===== config.mk =====
export PLATFORM = asap7
export DESIGN_NAME = shifter_pipe
export DESIGN_NICKNAME = d
export VERILOG_FILES = /design/src/rtl/shifter_pkg.sv /design/src/rtl/shifter_stage.sv /design/src/rtl/shifter_pipe.sv
export SDC_FILE = /design/constraint.sdc
export NUM_CORES = 1
export LEC_CHECK = 0
export ABC_AREA = 1
export ABC_CLOCK_PERIOD_IN_PS = 277
export BUFFER_PORTS_ARGS = -buffer_cell BUFx2_ASAP7_75t_R
export CAP_MARGIN = 0
export CORE_ASPECT_RATIO = 1.25
export CORE_MARGIN = 1
export CORE_UTILIZATION = 65
export CORNER = BC
export CTS_CLUSTER_DIAMETER = 25
export CTS_CLUSTER_SIZE = 12
export DETAILED_ROUTE_END_ITERATION = 7
export PLACE_DENSITY = 0.87
export SYNTH_ARGS = -nofsm -noshare
export SYNTH_HDL_FRONTEND = slang
export SYNTH_SLANG_ARGS = --single-unit

===== constraint.sdc =====
# times in ps, capacitances in fF
create_clock -name clk -period 277 [get_ports clk]
set_clock_uncertainty 20 [all_clocks]
set_input_delay 69.25 -clock clk [delete_from_list [all_inputs] [get_ports clk]]
set_output_delay 69.25 -clock clk [all_outputs]
set_load 5 [all_outputs]

===== src/rtl/shifter_pkg.sv =====
// Shared definitions for the pipelined shifter.
//   shift_mode_e : operation encodings carried on Mode
//   stage_shift  : one pipeline stage's transform (shift by 'amt' when 'en')
// Data is handled at MAX_W bits so one function serves every WIDTH; callers
// zero-extend their operand and keep the low WIDTH bits of the result.
package shifter_pkg;

  localparam int MAX_W = 64;
  localparam int IDX_W = $clog2(MAX_W);

  typedef enum logic [2:0] {
    MODE_SLL = 3'b000,
    MODE_SRA = 3'b001,
    MODE_ROR = 3'b010,
    MODE_SRL = 3'b011,
    MODE_ROL = 3'b100
  } shift_mode_e;

  function automatic logic mode_legal(input logic [2:0] mode);
    return (mode == MODE_SLL) || (mode == MODE_SRA) || (mode == MODE_ROR) ||
           (mode == MODE_SRL) || (mode == MODE_ROL);
  endfunction

  // Reserved modes force zero at every stage, so the result is zero no matter
  // which shift-amount bits are set.
  function automatic logic [MAX_W-1:0] stage_shift(
    input logic [MAX_W-1:0] data,
    input int               width,
    input int               amt,
    input logic             en,
    input logic [2:0]       mode
  );
    logic [MAX_W-1:0] res;
    logic [IDX_W-1:0] src;
    logic [IDX_W-1:0] dst;
    logic [IDX_W-1:0] msb;
    logic             sign;

    res  = '0;
    msb  = IDX_W'(width - 1);
    sign = data[msb];

    if (!mode_legal(mode)) return '0;
    if (!en) return data;

    for (int i = 0; i < MAX_W; i++) begin
      dst = IDX_W'(i);
      src = '0;
      if (i < width) begin
        case (mode)
          MODE_SLL: begin
            src      = IDX_W'(i - amt);
            res[dst] = (i >= amt) ? data[src] : 1'b0;
          end
          MODE_SRL: begin
            src      = IDX_W'(i + amt);
            res[dst] = (i + amt < width) ? data[src] : 1'b0;
          end
          MODE_SRA: begin
            src      = IDX_W'(i + amt);
            res[dst] = (i + amt < width) ? data[src] : sign;
          end
          MODE_ROR: begin
            src      = IDX_W'((i + amt) % width);
            res[dst] = data[src];
          end
          MODE_ROL: begin
            src      = IDX_W'((i + width - amt) % width);
            res[dst] = data[src];
          end
          default: res[dst] = 1'b0;
        endcase
      end
    end
    return res;
  endfunction

endpackage


===== src/rtl/shifter_stage.sv =====
// One register stage of shifter_pipe. Shifts the incoming operand by
// 2**STAGE when shift-amount bit STAGE is set and registers the result
// together with valid, shift amount, mode and tag. Holds everything on stall.
// Ports:
//   clk, rst_n           clock, async active-low reset
//   stall                hold all registers this cycle
//   in_valid/in_data/in_shamt/in_mode/in_tag   from previous stage (or pipe input)
//   valid/data/shamt/mode/tag                  registered stage contents
module shifter_stage
  import shifter_pkg::*;
#(
  parameter int WIDTH = 16,
  parameter int TAG_W = 4,
  parameter int STAGE = 0,
  localparam int SHAMT_W = $clog2(WIDTH)
) (
  input  logic               clk,
  input  logic               rst_n,
  input  logic               stall,
  input  logic               in_valid,
  input  logic [WIDTH-1:0]   in_data,
  input  logic [SHAMT_W-1:0] in_shamt,
  input  logic [2:0]         in_mode,
  input  logic [TAG_W-1:0]   in_tag,
  output logic               valid,
  output logic [WIDTH-1:0]   data,
  output logic [SHAMT_W-1:0] shamt,
  output logic [2:0]         mode,
  output logic [TAG_W-1:0]   tag
);

  logic [MAX_W-1:0] wide_in;
  logic [MAX_W-1:0] wide_res;
  logic [WIDTH-1:0] shifted;

  assign wide_in  = MAX_W'(in_data);
  assign wide_res = stage_shift(wide_in, WIDTH, (1 << STAGE), in_shamt[STAGE], in_mode);
  assign shifted  = wide_res[WIDTH-1:0];

  generate
    if (WIDTH < MAX_W) begin : g_hi
      logic unused_hi;
      assign unused_hi = ^wide_res[MAX_W-1:WIDTH];
    end
  endgenerate

  always_ff @(posedge clk or negedge rst_n) begin
    if (!rst_n) begin
      valid <= 1'b0;
      data  <= '0;
      shamt <= '0;
      mode  <= '0;
      tag   <= '0;
    end else if (!stall) begin
      valid <= in_valid;
      data  <= shifted;
      shamt <= in_shamt;
      mode  <= in_mode;
      tag   <= in_tag;
    end
  end

endmodule


===== src/rtl/shifter_pipe.sv =====
// Pipelined barrel shifter (SLL/SRA/ROR/SRL/ROL) with valid/ready handshake.
// SHAMT_W stages, stage k applies shift-amount bit k. The whole pipe freezes
// when the last stage holds a result the consumer is not taking.
// Ports:
//   clk, rst_n                 clock, async active-low reset
//   In_Valid / In_Ready        input handshake
//   Shift_In, Shift_Val, Mode, Tag_In   operation
//   Out_Valid / Out_Ready      output handshake
//   Shift_Out, Tag_Out, Zero   result, its tag, result-is-zero flag
module shifter_pipe
  import shifter_pkg::*;
#(
  parameter int WIDTH = 16,
  parameter int TAG_W = 4,
  localparam int SHAMT_W = $clog2(WIDTH)
) (
  input  logic               clk,
  input  logic               rst_n,
  input  logic               In_Valid,
  output logic               In_Ready,
  input  logic [WIDTH-1:0]   Shift_In,
  input  logic [SHAMT_W-1:0] Shift_Val,
  input  logic [2:0]         Mode,
  input  logic [TAG_W-1:0]   Tag_In,
  output logic               Out_Valid,
  input  logic               Out_Ready,
  output logic [WIDTH-1:0]   Shift_Out,
  output logic [TAG_W-1:0]   Tag_Out,
  output logic               Zero
);

  localparam int L = SHAMT_W;

  // Index 0 is the pipe input, index k+1 is the output of stage k.
  logic [L:0]              v;
  logic [L:0][WIDTH-1:0]   d;
  logic [L:0][SHAMT_W-1:0] s;
  logic [L:0][2:0]         m;
  logic [L:0][TAG_W-1:0]   t;
  logic                    stall;
  logic                    unused_tail;

  assign v[0] = In_Valid;
  assign d[0] = Shift_In;
  assign s[0] = Shift_Val;
  assign m[0] = Mode;
  assign t[0] = Tag_In;

  assign stall    = v[L] && !Out_Ready;
  assign In_Ready = !stall;

  generate
    for (genvar k = 0; k < L; k++) begin : g_stage
      shifter_stage #(
        .WIDTH (WIDTH),
        .TAG_W (TAG_W),
        .STAGE (k)
      ) u_stage (
        .clk      (clk),
        .rst_n    (rst_n),
        .stall    (stall),
        .in_valid (v[k]),
        .in_data  (d[k]),
        .in_shamt (s[k]),
        .in_mode  (m[k]),
        .in_tag   (t[k]),
        .valid    (v[k+1]),
        .data     (d[k+1]),
        .shamt    (s[k+1]),
        .mode     (m[k+1]),
        .tag      (t[k+1])
      );
    end
  endgenerate

  // The final stage's shift amount and mode have no consumer.
  assign unused_tail = ^{s[L], m[L]};

  assign Out_Valid = v[L];
  assign Shift_Out = d[L];
  assign Tag_Out   = t[L];
  assign Zero      = (d[L] == '0);

endmodule


==> results of run 1 <==
-- routing by layer --
metal  track usage, %  routed length, um  up-vias
M1                  -                  -     2350
M2               18.5                454     3152
M3               23.2                844      243
M4               2.61                 93       45
M5               3.02                 47        0
M6                  0                  0        0
M7                  0                  0        -
-- worst max-delay path by stage --
| stage | startpoint | endpoint | slack (ps) | cells past startpoint |
|---|---|---|---|---|
| after floorplan | Out_Ready | In_Ready | 34 | 4 |
| after global placement | Out_Ready | In_Ready | 44 | 4 |
| after detailed placement | Out_Ready | In_Ready | 44 | 4 |
| after CTS | g_stage[3].u_stage.valid | In_Ready | 17 | 3 |
| after global routing | g_stage[3].u_stage.valid | In_Ready | 11 | 3 |
| final | g_stage[3].u_stage.valid | In_Ready | 18 | 3 |
-- through the flow --
stage	cells	setup slack (ps)	area (um^2)
after CTS	915	17.2	101
after global routing	915	11.1	101
after global placement	900	44.5	99.6
after floorplan	791	33.5	96.0
final	915	17.6	101
after detailed placement	900	44.0	99.6
-- placed cells by master, fill, tap and decap left out, drive strengths merged, types with 2 or more instances in the layout --
cell       instances
BUF               79
NAND2             70
AO21              70
AOI22              2
AOI21             25
OR2                8
AND3               6
OAI21            133
DFFASRHQN         99
AND2               2
AND4               5
TIEHI             99
NOR2             118
INV               88
NOR3              12
-- cell families after synthesis --
| logic type | Yosys count | share of synthesized area (%) |
|---|---|---|
| DFF | 99 | 40.9 |
| xor gates and xnor gates | 1 | 0.175 |
| other | 1 | 0.0477 |
| and+or+nand+nor | 221 | 22.3 |
| buffers and inverters | 139 | 9.08 |
| AOI/OAI and AO/OA | 232 | 27.4 |
-- layout make-up --
cell class                      instances  area, um^2  share of cell area (%)
Tap cell                               96        2.80                    2.76
Sequential cell                        99        37.5                    37.0
Multi-Input combinational cell        454        45.8                    45.2
Clock inverter                          4       0.365                   0.360
Timing Repair Buffer                   68        5.35                    5.28
Clock buffer                           11        1.39                    1.37
Inverter                               84        3.72                    3.67
Tie cell                               99        4.33                    4.27
-- sequential cells by signal, summed over array words and instances, names as in the netlist --
name,flops
g_stage.u_stage.mode,9
g_stage.u_stage.tag,16
g_stage.u_stage.data,64
g_stage.u_stage.shamt,6
g_stage.u_stage.valid,4
-- power breakdown --
part / total, mW / switching (mW) / internal [mW]
sequential: 0.968 / 0.194 / 0.774
clock: 0.314 / 0.177 / 0.137
combinational: 1.54 / 1.01 / 0.530
total: 2.82 / 1.38 / 1.44
==> reports/metrics.yaml, run 1 <==
synthesis:
  synth_top_cell_area_share_pct: 40.9
  yosys-top-cells-count: "OAI21x1 (133), NOR2x1 (117), DFFASRHQNx1 (99)"
  yosys.area.top_type: "DFFASRHQNx1"
  yosysMostFrequentCell: "OAI21x1"
  yosys.cell_types.count: 26
  dominantRegCellSynth: "DFFASRHQNx1"
  ys_async_sr_fraction_pct: 100
  synth_area_leaders: "DFFASRHQNx1 (41%), OAI21x1 (17%), NOR2x1 (11%)"
  ys_seq_elements: 99
  yosysWarnings: 1
  synthCells: 693
  syn-cell-area_um2: 91.7
  syn_avg_cell_area_um2: 0.132
  yosysSeqAreaShare_pct: 40.9
layout:
  drive_above_1_share_pct: 12.3
  syn2layout_area_growth_pct: 10.5
  fillCellCount: 729
  fin_util_pct: 73.9
  num_antenna_cells: 0
  nets: 846
sta:
  post-route-min-period_ps: 259
  slew_violations: 0
  fmax_ghz: 3.85
  slew_headroom_pct: 63.6
  whs_ps: 9.76
  rsz0062_at_grt: "no"
  setup_viol: 0
  worstMarginPinSlew_ps: 116
  timing.setup.tns_ps: 0
  min_period_over_period_pct: 93.6
  finalHoldViolCount: 0
setup_path:
  path_max_fanout: 10
  r2r_slack_ps: 54
  crit_slowest_cell: "DFFASRHQNx1"
  rr_startpoint: "g_stage[0].u_stage.mode[1]"
  max_stage_delay_ps: 53
  ff2ff_path_depth: 5
  arrival_ps: 170
  end_kind: "primary output"
  cp_cell_sequence: "NOR2x2 -> INVx1 -> BUFx2"
  critPathBufInv: 2
  r2r-end: "g_stage[1].u_stage.data[13]"
  path_class: "reg -> out"
  crit_required_ps: 188
  critPathLaunchType: "flop"
  crit_family: "flip-flops"
power_and_ir_drop:
  power_mw: 2.82
  ir_drop_mv: 13.7
  p_per_area_mw_per_mm2: 27900
  p_leak_nw: 42.3
drt:
  first_iter_violations: 80
  vias_per_cell: 6.33
  dr_total_vias: 5790
  ant_nets: 0
  first_pass_iters: 4
  drt_wl_total_mm: 1.44
  drcViolationCount: 0
  wire_per_inst_um: 1.57
clock_network:
  htree_levels: 3
  cts_setup_buffers: 0
  cts_tree: "built"
  cts_root_buffer: "BUFx4"
  cts.sink_count: 99
  postCtsHoldBufs: 0
  ctsResizeCount: 0
  numCtsBuffers: 9
  clockBufferDepth: 2
  cts.clk_slew.worst_paths_ps: 22
  clock_latency_ps: 49
floorplan:
  die_y_um: 15.3
  rows: 48
  die_w_um: 12.6
  die-area_um2: 193
  io_pins: 54
  coreArea_um2: 137
  start_util_pct: 66.8
min_path:
  hp-class: "in -> async"
grt:
  grt_overflow: 0
  grt_pass1_vias: 5676
  grt_usage_pct: 9.82
  grt_pass1_wl_mm: 2.52
  grt_max_degree: 42
run:
  max-cap-violations: 0
placed_design:
  io_buffers: 53
  hpwl_mm: 1.22
  gp_congestion: 0.601
status:
  status: "completed"
Note: power is estimated with default switching activity, not from simulation.
==> run 2, diff against run 1 <==
BUFFER_PORTS_ARGS = unset   (was -buffer_cell BUFx2_ASAP7_75t_R)
DONT_BUFFER_PORTS = 1   (was unset)
PLACE_DENSITY = 0.84   (was 0.87)
TNS_END_PERCENT = 10   (was unset)
==> run 2 against run 1 <==
Cell area decreased by 0.76%. Sequential power about the same. Fmax up 1.2%. Worst setup slack improved by 3.2 ps. Clock power is 1% lower. Die area unchanged. Clock-buffer cell count fell by 2. Wire length rose by 3.3%. Power fell by 1.1%. Combinational power is essentially flat. Register-to-register slack worse by 33 ps. Cell count shrank 1.9%.
==> reports/metrics.yaml, run 2 (same netlist as run 1, synthesis figures left out) <==
clock_network:
  htree_levels: 3
  cts_root_buffer: "BUFx4"
  clock_latency_ps: 51
  cts_tree: "built"
  clockBufferDepth: 2
  cts.clk_slew.worst_paths_ps: 25
  cts.sink_count: 99
  numCtsBuffers: 9
setup_path:
  cp_cell_sequence: "NOR2x2 -> BUFx6f -> NOR2x2 -> OAI21x1 -> OAI21x1 -> BUFx2"
  end_kind: "flop"
  max_stage_delay_ps: 53
  crit_family: "simple AND/OR/NAND/NOR gates"
  rr_startpoint: "g_stage[3].u_stage.valid"
  crit_required_ps: 295
  crit_slowest_cell: "DFFASRHQNx1"
  r2r-end: "g_stage[0].u_stage.data[12]"
  r2r_slack_ps: 21
  arrival_ps: 274
  path_max_fanout: 60
  path_class: "reg -> reg"
  ff2ff_path_depth: 6
  critPathBufInv: 2
  critPathLaunchType: "flop"
sta:
  finalHoldViolCount: 0
  slew_headroom_pct: 55.8
  rsz0062_at_grt: "no"
  setup_viol: 0
  worstMarginPinSlew_ps: 142
  slew_violations: 0
  fmax_ghz: 3.90
  post-route-min-period_ps: 256
  min_period_over_period_pct: 92.5
  timing.setup.tns_ps: 0
layout:
  largest_reg_flops: 64
  drive_above_1_share_pct: 10.5
  final_common_cell: "OAI21x1"
  syn2layout_area_growth_pct: 9.67
  largest_register: "g_stage.u_stage.data"
  nets: 828
  num_antenna_cells: 0
  final_cell_mix: "OAI21x1 (133), NOR2x1 (116), DFFASRHQNx1 (99), TIEHIx1 (99), INVx1 (81)"
  fillCellCount: 729
  layout.area.seq_um2: 37.5
  top_regs: "g_stage.u_stage.data x64, g_stage.u_stage.tag x16, g_stage.u_stage.mode x9"
  multi_input_area_um2: 45.8
placed_design:
  gp_congestion: 0.591
  io_buffers: 0
  hpwl_mm: 1.19
status:
  status: "completed"
drt:
  dr_total_vias: 5740
  wire_per_inst_um: 1.65
  vias_per_cell: 6.39
  first_pass_iters: 4
  drt_wl_total_mm: 1.49
  drcViolationCount: 0
  first_iter_violations: 113
  ant_nets: 0
grt:
  grt_overflow: 0
  grt_usage_pct: 9.92
  grt_max_degree: 100
  grt_pass1_vias: 5508
  grt_pass1_wl_mm: 2.52
min_path:
  hold_depth: 2
  min_from: "Shift_Val[0]"
  hp-class: "in -> reg"
  hold_end: "g_stage[0].u_stage.data[2]"
floorplan:
  die_w_um: 12.6
  rows: 48
  die_y_um: 15.3
  start_util_pct: 66.8
  io_pins: 54
  coreArea_um2: 137
  die-area_um2: 193
run:
  max-cap-violations: 0
power_and_ir_drop:
  p_leak_nw: 41.3
  power_mw: 2.79
  p_per_area_mw_per_mm2: 27800
  ir_drop_mv: 13.6
[run 2: what timing repair did]
| item | in CTS | in global routing |
|---|---|---|
| endpoints found under the hold margin | 124 | 1 |
| setup buffers | 0 | 0 |
| hold buffers | 35 | 1 |
[run 2: worst register-to-register path, stage delays in order (launching register included)]
cell and delay [ps]:
DFFASRHQNx1 53, NOR2x2 18, BUFx6f 34, NOR2x2 65
OAI21x1 25, OAI21x1 13, BUFx2 15
[run 2: stage by stage]
step	setup slack, ps	cells	util (%)	instance area (um^2)	hold WS [ps]
2_1_floorplan	33.5	791	-	96.0	16.8
3_3_place_gp	36.3	846	69.6	95.5	18.0
3_5_place_dp	31.5	846	69.6	95.5	18.2
4_1_cts	27.2	897	73.2	100	0.768
5_1_grt	13.9	898	73.3	101	1.03
6_report	20.8	898	73.3	101	2.33
[run 2: area by class of cell]
cell class	instances	area share, %
clock inverters	7	1.39
clock buffers	9	0.914
repair buffers	50	3.99
flip-flops and latches	99	37.3
multi-input cells	454	45.6
inverters	84	3.70
well taps	96	2.78
tie cells	99	4.31
[run 2: how the worst max path moves through the flow]
stage,cells after the start,from,endpoint,slack (ps)
3_3_place_gp,5,Out_Ready,g_stage[0].u_stage.data[10],36
4_1_cts,2,g_stage[3].u_stage.data[6],Zero,27
6_report,6,g_stage[3].u_stage.valid,g_stage[0].u_stage.data[12],21
5_1_grt,6,g_stage[3].u_stage.valid,g_stage[0].u_stage.data[12],14
3_5_place_dp,5,Out_Ready,g_stage[0].u_stage.data[13],31
2_1_floorplan,4,Out_Ready,In_Ready,34
[run 2: power breakdown]
| group | switching, mW | leakage (nW) | internal [mW] |
|---|---|---|---|
| Combinational | 1.00 | 28.9 | 0.513 |
| Sequential | 0.194 | 11.1 | 0.775 |
| Clock | 0.207 | 1.35 | 0.104 |
[run 2: routing by layer]
layer | up-vias | global-route usage (%) | routed length (um)
M5 | 0 | 3.07 | 47
M2 | 3143 | 18.4 | 470
M7 | - | 0 | 0
M6 | 0 | 0 | 0
M4 | 43 | 2.39 | 101
M3 | 239 | 23.9 | 866
M1 | 2315 | - | -
==> run 3, diff against run 2 <==
ABC_CLOCK_PERIOD_IN_PS = 265   (was 277)
CORE_MARGIN = 0.75   (was 1)
CORE_UTILIZATION = 64   (was 65)
PLACE_DENSITY = 0.82   (was 0.84)
clock period = 265 ps   (was 277 ps; I/O delays follow)
==> run 3 against run 2 <==
Cell count up 0.33%. Cell area is 0.42% lower. Clock-buffer cell count is 1 higher. Hold slack better by 2.6 ps. Die area decreased by 5.8%.
==> reports/metrics.yaml, run 3 (same netlist as run 1, synthesis figures left out) <==
power_and_ir_drop:
  pwr-share-seq_pct: 34.6
  p_per_area_mw_per_mm2: 28900
  power.internal_mw: 1.45
  power_mw: 2.90
  ir_drop_mv: 16.1
  swShare_pct: 49.8
  p_leak_nw: 41.2
  comb_power_share_pct: 54.7
  p_clk_share_pct: 10.8
  p_switching_mw: 1.44
grt:
  grt_max_degree: 100
  grt_pass1_wl_mm: 2.60
  grt_overflow: 0
  grt_usage_pct: 10.7
  grt_pass1_vias: 5722
setup_path:
  path_max_fanout: 9
  max_stage_delay_ps: 54
  r2r_slack_ps: 36
  end_kind: "primary output"
  critPathLaunchType: "flop"
  crit_slowest_cell: "DFFASRHQNx1"
  ff2ff_path_depth: 5
  rr_startpoint: "g_stage[3].u_stage.valid"
  crit_required_ps: 179
  arrival_ps: 170
  r2r-end: "g_stage[0].u_stage.data[10]"
  path_class: "reg -> out"
  cp_cell_sequence: "NOR2x2 -> INVx1"
floorplan:
  die_w_um: 12.2
  start_util_pct: 64.8
  io_pins: 54
  rows: 49
  coreArea_um2: 141
  die_y_um: 14.9
  die-area_um2: 182
drt:
  first_pass_iters: 4
  drt_wl_total_mm: 1.51
  first_iter_violations: 163
  dr_total_vias: 5844
  m4_length_um: 89
  m3_wirelength_um: 887
  top_layer_used: "M5"
  drcViolationCount: 0
  vias_per_cell: 6.49
  ant_nets: 0
  m2_length_um: 486
  wire_per_inst_um: 1.67
layout:
  fillCellCount: 778
  final_cell_mix: "OAI21x1 (133), NOR2x1 (116), DFFASRHQNx1 (99), TIEHIx1 (99), INVx1 (81)"
  drive_above_1_share_pct: 10.6
  final_common_cell: "OAI21x1"
  fin_util_pct: 70.8
  syn2layout_area_growth_pct: 9.21
  nets: 829
  largest_register: "g_stage.u_stage.data"
  largest_reg_flops: 64
  final_area_um2: 100
  final_cells: 901
  top_regs: "g_stage.u_stage.data x64, g_stage.u_stage.tag x16, g_stage.u_stage.mode x9"
  num_antenna_cells: 0
sta:
  rsz0062_at_grt: "no"
  finalHoldViolCount: 0
  whs_ps: 4.90
  setup_viol: 0
  slew_violations: 0
  worstMarginPinSlew_ps: 146
  min_period_over_period_pct: 96.5
  post-route-min-period_ps: 256
  fmax_ghz: 3.91
  finalWorstSetupSlack_ps: 9.19
  slew_headroom_pct: 54.5
  timing.setup.tns_ps: 0
clock_network:
  numCtsBuffers: 9
  cts_setup_buffers: 0
  cts_root_buffer: "BUFx4"
  cts.sink_count: 99
  cts.clk_slew.worst_paths_ps: 24
  cts_tree: "built"
  htree_levels: 3
  clock_latency_ps: 50
  clockBufferDepth: 2
  postCtsHoldBufs: 39
status:
  status: "completed"
placed_design:
  dpl.cell_count: 846
  io_buffers: 0
  hpwl_mm: 1.18
  gp_congestion: 0.601
  dpl-instance-area_um2: 95.3
  post-place-ws_ps: 44.4
run:
  max-cap-violations: 0
min_path:
  hp-class: "in -> async"
-- run 3: changes by cell type in the layout (fill, tap and decap cells not counted), sizes merged --
cell     delta
BUF         +2
CKINVDC     -2
INV         +1
-- run 3: cell type report --
cell class	count	area (um^2)	area share [%]
Multi-Input combinational cell	454	45.8	45.8
Clock inverter	6	0.758	0.757
Tap cell	98	2.86	2.85
Tie cell	99	4.33	4.33
Sequential cell	99	37.5	37.5
Timing Repair Buffer	51	3.99	3.99
Clock buffer	10	1.09	1.09
Inverter	84	3.72	3.71
-- run 3: critical path: cells and delay by family, from the launching register on --
family	cells	cell delay, ps
flip-flops	1	54
buffers and inverters	1	37
AND/OR/NAND/NOR	1	27
-- run 3: power groups by stage --
stage	sequential [mW]	combinational [mW]	clock, mW
3_3_place_gp	1.01	1.52	0
6_report	1.00	1.58	0.312
2_1_floorplan	0.980	1.53	0
4_1_cts	1.00	1.58	0.315
5_1_grt	1.02	1.66	0.334
3_5_place_dp	1.02	1.54	0
-- run 3: routing by layer --
layer  global-route usage (%)  vias up
M1                          -     2317
M6                          0        0
M2                       21.2     3231
M5                       3.04        0
M7                          0        -
M4                       2.35       49
M3                       25.0      247
-- run 3: worst max path at each step --
| stage | to | cells after the start | from | slack (ps) |
|---|---|---|---|---|
| after global placement | g_stage[3].u_stage.data[0] | 4 | Out_Ready | 46 |
| after detailed placement | g_stage[3].u_stage.data[1] | 4 | Out_Ready | 44 |
| after CTS | In_Ready | 2 | g_stage[3].u_stage.valid | 9 |
| final | In_Ready | 2 | g_stage[3].u_stage.valid | 9 |
| after global routing | In_Ready | 2 | g_stage[3].u_stage.valid | 1 |
| after floorplan | In_Ready | 4 | Out_Ready | 28 |
